==> src/rtl/fetch_prefetch_queue.sv <==
// fetch_prefetch_queue: instruction fetch stage. Owns the PC, issues pipelined
// reads to instruction memory under a credit limit, and buffers responses in an
// in-order queue whose head feeds the fetch/decode pipeline register.
module fetch_prefetch_queue #(
  parameter int unsigned DEPTH    = 4,
  parameter logic [31:0] RESET_PC = 32'h0000_0000
) (
  input  logic        clk,
  input  logic        reset,
  output logic        imem_req,
  output logic [31:0] imem_addr,
  input  logic        imem_ready,
  input  logic        imem_rvalid,
  input  logic [31:0] imem_rdata,
  input  logic        redirect,
  input  logic [31:0] redirect_pc,
  input  logic        stall,
  output logic        fd_valid,
  output logic [31:0] fd_instr,
  output logic [31:0] fd_pc4
);

  localparam int unsigned PW = $clog2(DEPTH);
  localparam int unsigned CW = PW + 1;
  localparam int unsigned SW = CW + 1;
  localparam logic [SW-1:0] CREDIT_LIMIT = SW'(DEPTH);

  typedef enum logic {RUN, DRAIN} state_t;

  state_t        state;
  logic [31:0]   fetch_pc;
  logic [31:0]   q_instr   [DEPTH];
  logic [31:0]   q_pc4     [DEPTH];
  logic [31:0]   addr_fifo [DEPTH];
  logic [PW-1:0] q_rd;
  logic [PW-1:0] q_wr;
  logic [PW-1:0] a_rd;
  logic [PW-1:0] a_wr;
  logic [CW-1:0] count;
  logic [CW-1:0] outstanding;
  logic [CW-1:0] drop;

  logic          accept;
  logic          resp;
  logic          push;
  logic          pop;
  logic          resp_dec;
  logic [SW-1:0] credit_used;
  logic [CW-1:0] drop_src;
  logic [CW-1:0] drop_next;

  // Issue credit, handshake decode, and the drop count a redirect would leave behind
  always_comb begin
    credit_used = {1'b0, count} + {1'b0, outstanding};
    imem_req    = reset && (state == RUN) && (credit_used < CREDIT_LIMIT) && !redirect;
    imem_addr   = fetch_pc;
    accept      = imem_req && imem_ready;
    resp        = imem_rvalid && (state == RUN) && (outstanding != '0);
    push        = resp && !redirect;
    pop         = fd_valid && !stall && !redirect;
    drop_src    = (state == DRAIN) ? drop : outstanding;
    resp_dec    = imem_rvalid && (drop_src != '0);
    drop_next   = drop_src - {{(CW-1){1'b0}}, resp_dec};
  end

  // Queue head drives fetch/decode directly and reads as zero when empty
  always_comb begin
    fd_valid = (count != '0);
    fd_instr = fd_valid ? q_instr[q_rd] : 32'h0;
    fd_pc4   = fd_valid ? q_pc4[q_rd]   : 32'h0;
  end

  // Storage needs no reset: entry validity lives entirely in the pointers and counts
  always_ff @(posedge clk) begin
    if (accept) begin
      addr_fifo[a_wr] <= fetch_pc;
    end
    if (push) begin
      q_instr[q_wr] <= imem_rdata;
      q_pc4[q_wr]   <= addr_fifo[a_rd] + 32'd4;
    end
  end

  // Fetch control: PC, credit counters, pointers and the RUN/DRAIN flush machine
  always_ff @(posedge clk or negedge reset) begin
    if (!reset) begin
      state       <= RUN;
      fetch_pc    <= RESET_PC;
      q_rd        <= '0;
      q_wr        <= '0;
      a_rd        <= '0;
      a_wr        <= '0;
      count       <= '0;
      outstanding <= '0;
      drop        <= '0;
    end else if (redirect) begin
      fetch_pc    <= redirect_pc;
      q_rd        <= '0;
      q_wr        <= '0;
      a_rd        <= '0;
      a_wr        <= '0;
      count       <= '0;
      outstanding <= '0;
      drop        <= drop_next;
      state       <= (drop_next != '0) ? DRAIN : RUN;
    end else if (state == DRAIN) begin
      if (imem_rvalid && (drop != '0)) begin
        drop <= drop - CW'(1);
      end
      if ((drop == '0) || (imem_rvalid && (drop == CW'(1)))) begin
        state <= RUN;
      end
    end else begin
      if (accept) begin
        fetch_pc <= fetch_pc + 32'd4;
        a_wr     <= a_wr + PW'(1);
      end
      if (resp) begin
        a_rd <= a_rd + PW'(1);
      end
      if (push) begin
        q_wr <= q_wr + PW'(1);
      end
      if (pop) begin
        q_rd <= q_rd + PW'(1);
      end
      case ({accept, resp})
        2'b10:   outstanding <= outstanding + CW'(1);
        2'b01:   outstanding <= outstanding - CW'(1);
        default: ;
      endcase
      case ({push, pop})
        2'b10:   count <= count + CW'(1);
        2'b01:   count <= count - CW'(1);
        default: ;
      endcase
    end
  end

endmodule

==> config.mk <==
export PLATFORM = asap7
export DESIGN_NAME = fetch_prefetch_queue
export DESIGN_NICKNAME = d
export VERILOG_FILES = /design/src/rtl/fetch_prefetch_queue.sv
export SDC_FILE = /design/constraint.sdc
export NUM_CORES = 1
export LEC_CHECK = 0
export BUFFER_PORTS_ARGS = -buffer_cell BUFx4_ASAP7_75t_R
export CAP_MARGIN = 15
export CORE_ASPECT_RATIO = 0.75
export CORE_MARGIN = 1
export CORE_UTILIZATION = 55
export CORNER = TC
export CTS_CLUSTER_DIAMETER = 25
export DETAILED_ROUTE_END_ITERATION = 12
export HOLD_SLACK_MARGIN = 2.0
export PLACE_DENSITY_LB_ADDON = 0.3
export SYNTH_ARGS = -nofsm -noshare
export SYNTH_HDL_FRONTEND = slang
export SYNTH_SLANG_ARGS = --single-unit
==> constraint.sdc <==
# times in ps, capacitances in fF
create_clock -name clk -period 370 [get_ports clk]
set_clock_uncertainty 10 [all_clocks]
set_input_delay 74 -clock clk [delete_from_list [all_inputs] [get_ports clk]]
set_output_delay 74 -clock clk [all_outputs]
set_load 1 [all_outputs]
# [After elaboration in Yosys (flattened, before gate mapping)]
# Memory sizes are Yosys's and may differ from the RTL's.
# Cells that the tools add are included.
[word_totals] in_bits=70 memories=3 mem_bits_rw=384 reg_bits=50 word_cells=104
[classes] eq_ne=6 n_reduce_logical=36 magnitude_cmp=1 muxes=35 n_bitwise=1 add_sub_neg=13
[mem_list] name="addr_fifo" words=4 width=32 read_ports=1 rd_ports_with_merged_regs=0 wr=1 line_no="34" text="logic [31:0] addr_fifo [DEPTH];"
[mem_list] name="q_instr" words=4 width=32 read_ports=1 rd_ports_with_merged_regs=0 wr=1 line_no="32" text="logic [31:0] q_instr [DEPTH];"
[mem_list] name="q_pc4" words=4 width=32 read_ports=1 rd_ports_with_merged_regs=0 wr=1 line_no="33" text="logic [31:0] q_pc4 [DEPTH];"
[op_table] op="$mux W32" n=5
[op_table] op="$add A32 B3 Y32 const B" n=2
[op_table] op="$mux W2" n=12
[op_table] op="$mux W3" n=8
[op_table] op="$reduce_bool A3 Y1" n=7
[op_table] op="$reduce_and A2 Y1" n=7
[op_table] op="$logic_and A1 B1 Y1" n=12
[op_table] op="$pmux W3 S2" n=2
[op_table] op="$reduce_bool A2 Y1" n=6
[op_table] op="$sub A3 B1 Y3 const B" n=3
[op_table] op="$add A2 B1 Y2 const B" n=4
[op_table] op="$mux W1" n=8
[op_table] op="$add A3 B1 Y3 const B" n=2
[op_table] op="$add A3 B3 Y4" n=1
[op_table] op="$eq A2 B1 Y1 const B" n=2
[op_table] op="$eq A2 B2 Y1 const B" n=2
[op_table] op="$lt A4 B3 Y1 const B" n=1
[op_table] op="$eq A3 B1 Y1 const B" n=1
[op_table] op="$logic_not A3 Y1" n=1
[op_table] op="$sub A3 B1 Y3" n=1
[op_table] op="$logic_not A1 Y1" n=2
[op_table] op="$ne A2 B2 Y1 const B" n=1
[op_table] op="$logic_or A1 B1 Y1" n=1
[op_table] op="$not A1 Y1" n=1

# [Logic depth before layout (Yosys ltp)]
# Gate-level depths: netlist (run 1).
[depth] ltp_word=9 depth_mapped=12

# [Least setup slack after synthesis (run 1)]
# Ideal clock, no wire load.
[synth_path] kind="register to register" startpoint="register fetch_pc[2], in the netlist imem_addr[2]" endpoint="register fetch_pc[31], in the netlist imem_addr[31]" path_stages_with_launch=10 setup_ps=8.6 required_ps=351.4 period_less_slack_ps=406.9 t_arrival_ps=388.3 slack_ps=-36.9 path_cell_list="DFFASRHQNx1 OR5x1 BUFx3 OR4x1 OR3x1 BUFx6f OR4x1 OR4x1 AND3x1 AO221x1"
[synth_between] elab_chain_len=4
[synth_rtl] item="start, declared" line_no="31" text="logic [31:0] fetch_pc;"
[synth_rtl] item="start signal, assigned" line_no="97" text="fetch_pc <= redirect_pc;"
[synth_rtl] item="start signal, assigned" line_no="115" text="fetch_pc <= fetch_pc + 32'd4;"
[synth_rtl] item="$add A32 B3 Y32" line_no="115"
[synth_rtl] item="$mux W32" line_no="114" text="if (accept) begin"
[synth_rtl] item="$mux W32" line_no="106" text="end else if (state == DRAIN) begin"
[synth_rtl] item="$mux W32" line_no="96" text="end else if (redirect) begin"
# No other way between the ends. The select of a mux whose other input is x is not followed.
# A chain may end at the register's enable or synchronous reset.

# [Worst setup path in the final report (run 1)]
[layout_path] startpoint="register q_rd[0]" endpoint="output fd_pc4[19]"
[layout_between] elab_chain_len=2
[layout_rtl] item="start, declared" line_no="35" text="logic [PW-1:0] q_rd;"
[layout_rtl] item="start signal, assigned" line_no="125" text="q_rd <= q_rd + PW'(1);"
[layout_rtl] item="$mem_v2 Z4 W32"
[layout_rtl] item="$mux W32" line_no="70" text="fd_pc4 = fd_valid ? q_pc4[q_rd] : 32'h0;"
[layout_rtl] item="end, declared" line_no="20" text="output logic [31:0] fd_pc4"
# No other way between the ends.

==> flow_summary.yaml, run 1 <==
timing:
  tns_ps: -3792
  maxSlewViolCount: 0
  min_period_ps: 429
  fin_ws_ps: -58.8
  slew-limit-headroom_pct: 44.6
  grt_setup_unrepaired: "true"
  period_share_pct: 116
  setup_viol: 140
  worstMarginPinSlew_ps: 177
  finalHoldViolCount: 0
  max_freq_mhz: 2330
  holdWs_ps: 8.50
synthesis:
  synth_largest_area_cell: "DFFHQNx1"
  synthFlopType: "DFFHQNx1"
  synth_async_sr_flop_share_pct: 11.5
  syn_inst: 2449
  ys_types: 43
  yosys.area.top_type_share_pct: 35.6
  seq_area_frac_synth_pct: 41.7
  netlist_area_um2: 314
  yosys_register_bits: 434
  synth.top_cells.by_area: "DFFHQNx1, NAND2x1, AO21x1, OA21x2, OA211x2"
  syn_avg_cell_area_um2: 0.128
  ys_warn_count: 1
worst_setup_path:
  critPathKind: "reg2out"
  cp_max_fo: 57
  reg2reg_from: "a_rd[0]"
  worst-path-stages: 6
  max_stage_delay_ps: 61
  required_ps: 286
  endpoint: "fd_pc4[19]"
  startpoint: "q_rd[0]"
  worstPathArrival_ps: 345
  start_kind: "register"
  critPathTopFamily: "buffers and inverters"
  cp_slowest_cell: "DFFASRHQNx1"
  path_cells: "BUFx6f > BUFx16f > NAND2x1 > OA211x2 > OA21x2 > BUFx4"
  r2r-end: "q_pc4[2][29]"
  ff2ff_path_depth: 10
  cp-end-kind: "output pin"
  worst-path-buf-inv: 3
  timing.reg2reg.setup_slack_ps: -34
power_and_ir_drop:
  p_per_area_nw_per_um2: 13600
  ir_drop_mv: 6.33
  power.total_mw: 4.90
  p_leak_nw: 369
clock_tree:
  numCtsBuffers: 23
  clk_transition_reported_paths_ps: 21
  cts_tree: "done"
  cts.path.max_buffers: 3
  clkLatencyLatePin_ps: 96
  h-tree-depth: 1
  clock-sinks: 434
  cts_root_buf: "BUFx8"
global_route:
  overflow: 0
  grt_pass1_vias: 20796
  grt_util_all_layers_pct: 12.4
  grt_pass1_wl_um: 10800
  grt_max_degree: 65
route:
  vias: 22811
  postRouteWirelength_um: 7100
  ant_nets: 0
  wire_per_inst_um: 2.43
  vias_per_cell: 7.81
  firstDrtPassIters: 4
  drcViolationCount: 0
  drt_iter0_markers: 709
final_layout:
  drive_above_1_share_pct: 40.1
  final_cell_count_no_fill: 2919
  multi_input_comb_area_um2: 160
  fillers: 2785
  seqCellArea_um2: 131
  final_util_pct: 63.8
  diodes: 0
  area_delta_synth_final_pct: 14.7
  fin_nets: 2782
  finalInstanceArea_um2: 360
floorplan:
  fp.dieW_um: 29.6
  start_util_pct: 55.6
  row_count: 76
  dieArea_um2: 672
  die_h_um: 22.7
  core_area_um2: 565
  io_pins: 168
placed_design:
  place_ws_ps: -22.8
  postPlaceCellArea_um2: 342
  place.port_buffers: 167
  post-dp-hpwl_um: 4820
  place.gp.congestion: 0.585
  dpl.cell_count: 2823
run_status:
  outcome: "complete, but fails checks"
  violations: "negative setup slack"
flow_run:
  max_cap_violations: 0
hold_path:
  hp-start: "redirect_pc[2]"
  hold_path_class: "in2reg"
[cells in the final DEF (no fill, tap or decap), types with 23 or more instances in the layout]
cell         count
AND2x2         161
AND3x1          32
AO21x1         287
BUFx16f         23
BUFx2           42
BUFx3          107
BUFx4          164
BUFx6f          43
DFFASRHQNx1     50
DFFHQNx1       384
INVx1          234
NAND2x1        314
NOR2x1         139
OA211x2        172
OA21x2         230
OR3x1           34
TIEHIx1         50
[sequential cells by signal (all words and copies together) (netlist names), 3 cells and up]
name,cells
addr_fifo,128
q_instr,128
q_pc4,128
imem_addr,32
count,3
drop,3
outstanding,3
[power breakdown]
group	switching, mW	total, mW	internal (mW)
logic	0.828	1.86	1.03
registers	0.207	2.07	1.86
clock network	0.493	0.975	0.482
[cell families (layout without fill, tap and decap cells)]
logic type / Yosys count / after routing / synth area share (%)
buf+inv: 426 / 656 / 7.81
other cells: 1 / 50 / 0.0139
fa+ha+maj: 1 / 1 / 0.0417
compound gates: 797 / 797 / 27.5
simple gates: 762 / 762 / 21.5
xor+xnor: 28 / 28 / 1.43
flops: 434 / 434 / 41.7
[layer usage]
metal  vias up  GRT usage (%)  wire (um)  share of wire [%]
M1        8674              -          -                  -
M2       12445           31.1       2720                 38
M3        1508           24.4       3330                 47
M4         184           3.07        865                 12
M5           0           1.89        182                2.6
M6           0              0          0                  0
M7           -              0          0                  0
[worst min-delay path, cell delays in order]
cell and delay, ps:
BUFx4 21, AND2x2 18, AO21x1 17
[timing repair]
item / CTS / global route
resized for setup: 42 / 30
hold buffers: 41 / 0
setup endpoints to repair: 150 / 163
pin swaps: 27 / 9
gates cloned: 4 / 4
setup buffers: 4 / 2
endpoints found under the hold margin: 73 / 0
[final cells by class]
cell class,instances,area share (%)
inverters,238,2.93
tie cells,50,0.607
clock buffers,31,2.29
clock inverters,10,0.429
flip-flops and latches,434,36.3
well taps,191,1.55
multi-input cells,1588,44.5
repair buffers,377,11.4
[synth_stat cells, drive strengths merged, types with 4 or more instances]
cell type and number:
INV 238, OAI21 6, OR3 34, OR2 22, DFFHQN 384, AOI21 6, XNOR2 22, AND2 164
NOR2 140, AOI221 8, OA21 230, AO221 8, AO22 8, OA222 5, AND3 36, AND4 17
AO211 22, AO32 18, XOR2 6, NAND2 324, AOI22 4, DFFASRHQN 50, OR4 15, OA211 172
BUF 188, NAND3 5, AOI211 14, AO21 288
[how the worst min path moves through the flow]
stage | end | slack, ps | cells after the start
after floorplan | a_rd[0] | 43 | 0
after global placement | q_pc4[0][27] | 50 | 1
after detailed placement | q_pc4[3][31] | 51 | 1
after CTS | imem_addr[2] | 5 | 3
after global routing | imem_addr[2] | 4 | 3
final | imem_addr[2] | 9 | 3
Note: power is estimated with default switching activity, not from simulation.
==> run 2, diff against run 1 <==
PLACE_DENSITY = 0.76   (was default)
PLACE_DENSITY_LB_ADDON = default   (was 0.3)
==> run 2 against run 1 <==
Net effect:
- the flow still finishes with violations (negative setup slack)
- cell count is 1.7% higher
- hold slack better by 1.9 ps
- global-route usage is 0.15 points lower
- sequential power hardly changed
- via count is 1.8% higher
- first-iteration DRC count is 12% lower
- core utilization is 2.4 points higher
==> flow_summary.yaml, run 2 (synthesized netlist as in run 1, its figures left out) <==
global_route:
  grt_busiest_layer: "M2"
  grt_pass1_wl_um: 10700
  m2_usage_pct: 31.0
  grt_util_all_layers_pct: 12.2
  grt_max_degree: 77
  grtUsagem4_pct: 2.33
  overflow: 0
  grt_pass1_vias: 20696
  m3_usage_pct: 24.3
power_and_ir_drop:
  p_per_area_nw_per_um2: 13500
  p_leak_nw: 406
  ir_drop_mv: 5.35
worst_setup_path:
  ff2ff_path_depth: 11
  cp-end-kind: "output pin"
  timing.reg2reg.setup_slack_ps: -26
  start_kind: "register"
  critPathKind: "reg2out"
  endpoint: "fd_instr[9]"
  startpoint: "q_rd[0]"
  cp_max_fo: 19
  required_ps: 286
  reg2reg_from: "a_rd[0]"
  r2r-end: "q_pc4[3][27]"
  worstPathArrival_ps: 340
clock_tree:
  h-tree-depth: 1
  cts_tree: "done"
  cts.path.max_buffers: 3
  clock-sinks: 434
  numCtsBuffers: 23
  cts_root_buf: "BUFx8"
  clk_transition_reported_paths_ps: 18
  clkLatencyLatePin_ps: 96
hold_path:
  hold_path_class: "in2reg"
  hp-start: "redirect_pc[2]"
  whs_path_depth: 3
floorplan:
  row_count: 76
  io_pins: 168
  fp.dieW_um: 29.6
  die_h_um: 22.7
  start_util_pct: 55.6
  core_area_um2: 565
  dieArea_um2: 672
route:
  wl_m4_um: 910
  vias_per_cell: 7.82
  drt-m2-wl_um: 2770
  wl_m3_um: 3400
  firstDrtPassIters: 6
  drt_iter0_markers: 627
  ant_nets: 0
  drcViolationCount: 0
  vias: 23211
  wire_per_inst_um: 2.45
  postRouteWirelength_um: 7280
timing:
  worstMarginPinSlew_ps: 174
  min_period_ps: 424
  period_share_pct: 115
  holdWs_ps: 10.4
  max_freq_mhz: 2360
  slew-limit-headroom_pct: 45.6
  fin_ws_ps: -54.4
  tns_ps: -3970
  maxSlewViolCount: 0
  finalHoldViolCount: 0
  setup_viol: 152
  grt_setup_unrepaired: "true"
placed_design:
  place.port_buffers: 167
  place_ws_ps: -22.3
  place.gp.congestion: 0.572
  postPlaceCellArea_um2: 342
  post-dp-hpwl_um: 4800
final_layout:
  layout_commonest_cell: "DFFHQNx1"
  area_delta_synth_final_pct: 19.0
  fin_nets: 2832
  drive_above_1_share_pct: 42.5
  reg.largest.list: "addr_fifo x128, q_instr x128, q_pc4 x128"
  finalInstanceArea_um2: 374
  diodes: 0
  mostFrequentLayoutCells: "DFFHQNx1, AO21x1, NAND2x1"
  fillers: 2772
run_status:
  outcome: "complete, but fails checks"
  violations: "negative setup slack"
flow_run:
  max_cap_violations: 0
[run 2: changes by cell type in the layout (fill, tap and decap cells not counted), sizes merged]
cell | before | now
CKINVDC | 3 | 0
BUF | 408 | 456
AND3 | 36 | 37
INV | 245 | 249
[run 2: through the flow]
step | cells | utilization (%) | power, mW
floorplan | 2498 | - | 3.51
global placement | 2824 | 60.5 | 3.89
finish | 2969 | 66.2 | 5.06
CTS | 2939 | 64.3 | 4.98
detailed placement | 2824 | 60.5 | 3.92
global route | 2969 | 66.2 | 5.20
[run 2: final cells by class]
| cell class | instances | area, um2 | share of cell area (%) |
|---|---|---|---|
| multi-input cells | 1589 | 163 | 43.7 |
| flip-flops and latches | 434 | 131 | 35.0 |
| repair buffers | 424 | 51.6 | 13.8 |
| inverters | 238 | 10.6 | 2.85 |
| clock buffers | 32 | 8.79 | 2.35 |
| well taps | 191 | 5.57 | 1.49 |
| tie cells | 50 | 2.19 | 0.585 |
| clock inverters | 9 | 0.744 | 0.199 |
| repair inverters | 2 | 0.146 | 0.0390 |
[run 2: power by group]
| part | internal [mW] | switching (mW) |
|---|---|---|
| Combinational | 1.12 | 0.860 |
| Sequential | 1.86 | 0.220 |
| Clock | 0.512 | 0.491 |
| Total | 3.49 | 1.57 |
[run 2: metal layers]
layer	up-vias	share of wire, %
M4	184	13
M3	1577	47
M1	8777	-
M7	-	0
M6	0	0.027
M5	2	2.7
M2	12671	38
[run 2: worst min path at each step]
stage               endpoint  slack, ps
2_1_floorplan        a_rd[0]         43
3_3_place_gp    q_pc4[0][27]         49
3_5_place_dp    q_pc4[1][31]         51
4_1_cts         imem_addr[2]          7
5_1_grt        imem_addr[15]          5
6_report        imem_addr[2]         10
[run 2: worst max-delay path: stages (launching register included)]
cell         delay [ps]
DFFASRHQNx1          64
BUFx6f               29
BUFx24               32
NAND2x2              12
OA211x2              37
OA21x2               25
BUFx4                26
[run 2: timing repair]
item | 4_1_cts | 5_1_grt
resized for setup | 117 | 152
cloned | 13 | 22
endpoints found under the hold margin | 73 | 0
hold buffers | 41 | 0
endpoints found under the setup margin | 149 | 155
pin swaps | 62 | 93
setup buffers | 20 | 8
==> run 3, diff against run 2 <==
clock period = 380 ps   (was 370 ps; I/O delays follow)
==> run 3 against run 2 <==
Net effect:
- the run still ends with negative setup slack unresolved
- cell count shrank 0.34%
- worst setup slack worse by 7.5 ps
- critical path depth shrank 1
- flip-flop and latch count unchanged
- die area is the same
- register-to-register slack lost 7 ps
- wire length decreased by 0.40%
- total power down 2.3%
- sequential power decreased by 2%
- combinational power is 3% lower
- count of clock-buffer cells in the layout increased by 1
- via count is 0.59% lower
==> flow_summary.yaml, run 3 (synthesized netlist as in run 1, its figures left out) <==
route:
  postRouteWirelength_um: 7250
  drt_iter0_markers: 518
  vias_per_cell: 7.80
  vias: 23074
  drcViolationCount: 0
  ant_nets: 0
  wire_per_inst_um: 2.45
  firstDrtPassIters: 4
final_layout:
  area_delta_synth_final_pct: 18.0
  diodes: 0
  drive_above_1_share_pct: 41.9
  reg.largest.list: "addr_fifo x128, q_instr x128, q_pc4 x128"
  fin_nets: 2822
  layout_commonest_cell: "DFFHQNx1"
  mostFrequentLayoutCells: "DFFHQNx1, AO21x1, NAND2x1"
  fillers: 2749
placed_design:
  post-dp-hpwl_um: 4700
  place_ws_ps: -14.5
  place.gp.congestion: 0.578
  place.port_buffers: 167
power_and_ir_drop:
  p_leak_nw: 396
  ir_drop_mv: 7.06
  power.total_mw: 4.95
  p_per_area_nw_per_um2: 13300
worst_setup_path:
  max_stage_delay_ps: 72
  worstPathArrival_ps: 356
  required_ps: 294
  critPathKind: "reg2out"
  timing.reg2reg.setup_slack_ps: -33
  start_kind: "register"
  path_cells: "INVx2 > BUFx12f > OA211x2 > OA21x2 > BUFx4"
  cp_slowest_cell: "DFFASRHQNx1"
  cp-end-kind: "output pin"
  cp_max_fo: 64
floorplan:
  dieArea_um2: 672
  die_h_um: 22.7
  row_count: 76
  start_util_pct: 55.6
  io_pins: 168
  core_area_um2: 565
  fp.dieW_um: 29.6
run_status:
  outcome: "complete, but fails checks"
  violations: "negative setup slack"
global_route:
  grt_pass1_wl_um: 10900
  grt_max_degree: 65
  grt_pass1_vias: 20780
  grt_util_all_layers_pct: 12.5
  overflow: 0
timing:
  grt_setup_unrepaired: "true"
  setup_viol: 152
  finalHoldViolCount: 0
  slew-limit-headroom_pct: 47.8
  holdWs_ps: 10.8
  fin_ws_ps: -61.9
  maxSlewViolCount: 0
  period_share_pct: 116
  min_period_ps: 442
  worstMarginPinSlew_ps: 167
  tns_ps: -4282
  max_freq_mhz: 2260
clock_tree:
  clock-sinks: 434
  clkLatencyLatePin_ps: 98
  h-tree-depth: 1
  cts_root_buf: "BUFx8"
  numCtsBuffers: 23
  cts_tree: "done"
  cts.path.max_buffers: 3
  clk_transition_reported_paths_ps: 18
hold_path:
  hold_path_class: "in2reg"
flow_run:
  max_cap_violations: 0
[run 3: cell types whose count changed in the layout (fill, tap and decap cells not counted), moves of 7 or more]
cell / previous run / this run
BUFx4: 128 / 144
NAND2x1: 275 / 285
BUFx6f: 94 / 71
AND2x2: 146 / 153
BUFx4f: 8 / 17
BUFx12f: 30 / 19
AND2x4: 18 / 11
NAND2x2: 49 / 39
[run 3: critical path: cells and delay by family (launching register included)]
family | cells | cell delay (ps)
flip-flops | 1 | 72
AO/OA/AOI/OAI | 2 | 93
buffers and inverters | 3 | 67
[run 3: path summary, 6_finish.rpt]
path,from,to,cells past startpoint
max,q_rd[1],fd_pc4[16],5
max in group asynchronous,reset,q_rd[0],2
min reg2reg,q_pc4[0][27],q_pc4[0][27],1
min,redirect_pc[2],imem_addr[2],3
min in group asynchronous,reset,imem_addr[3],2
max reg2reg,a_rd[0],q_pc4[3][29],10
[run 3: cell type report]
cell class	count	area, um2	area share [%]
Timing Repair inverter	1	0.0729	0.0197
Timing Repair Buffer	416	49.0	13.2
Clock buffer	33	9.10	2.45
Clock inverter	8	0.991	0.267
Multi-Input combinational cell	1588	163	43.8
Tap cell	191	5.57	1.50
Inverter	238	10.5	2.83
Sequential cell	434	131	35.3
Tie cell	50	2.19	0.590
[run 3: metal layers]
| layer | GRT usage, % | up-vias | wire length [um] |
|---|---|---|---|
| M7 | 0 | - | 0 |
| M6 | 0 | 0 | 1 |
| M5 | 2.24 | 2 | 219 |
| M4 | 2.96 | 187 | 943 |
| M3 | 24.6 | 1598 | 3380 |
| M2 | 31.1 | 12532 | 2700 |
| M1 | - | 8755 | - |
[run 3: stage by stage]
| step | area [um2] | std cells | utilization, % |
|---|---|---|---|
| 2_1_floorplan | 317 | 2498 | - |
| 3_3_place_gp | 342 | 2819 | 60.6 |
| 3_5_place_dp | 342 | 2819 | 60.6 |
| 4_1_cts | 363 | 2923 | 64.2 |
| 5_1_grt | 371 | 2959 | 65.6 |
| 6_report | 371 | 2959 | 65.6 |
[run 3: power by group]
part | total, mW | switching, mW | leakage (nW) | internal (mW)
combinational | 1.92 | 0.833 | 288 | 1.09
sequential | 2.03 | 0.215 | 92.8 | 1.81
clock | 1.00 | 0.484 | 15.1 | 0.516
total | 4.95 | 1.53 | 396 | 3.41
[run 3: repair_timing]
action | in CTS | in global routing
endpoints found under the setup margin | 131 | 154
gates resized for setup | 111 | 77
hold buffers | 42 | 0
pin swaps | 57 | 48
cloned | 16 | 15
setup buffers | 5 | 21
endpoints found under the hold margin | 74 | 0
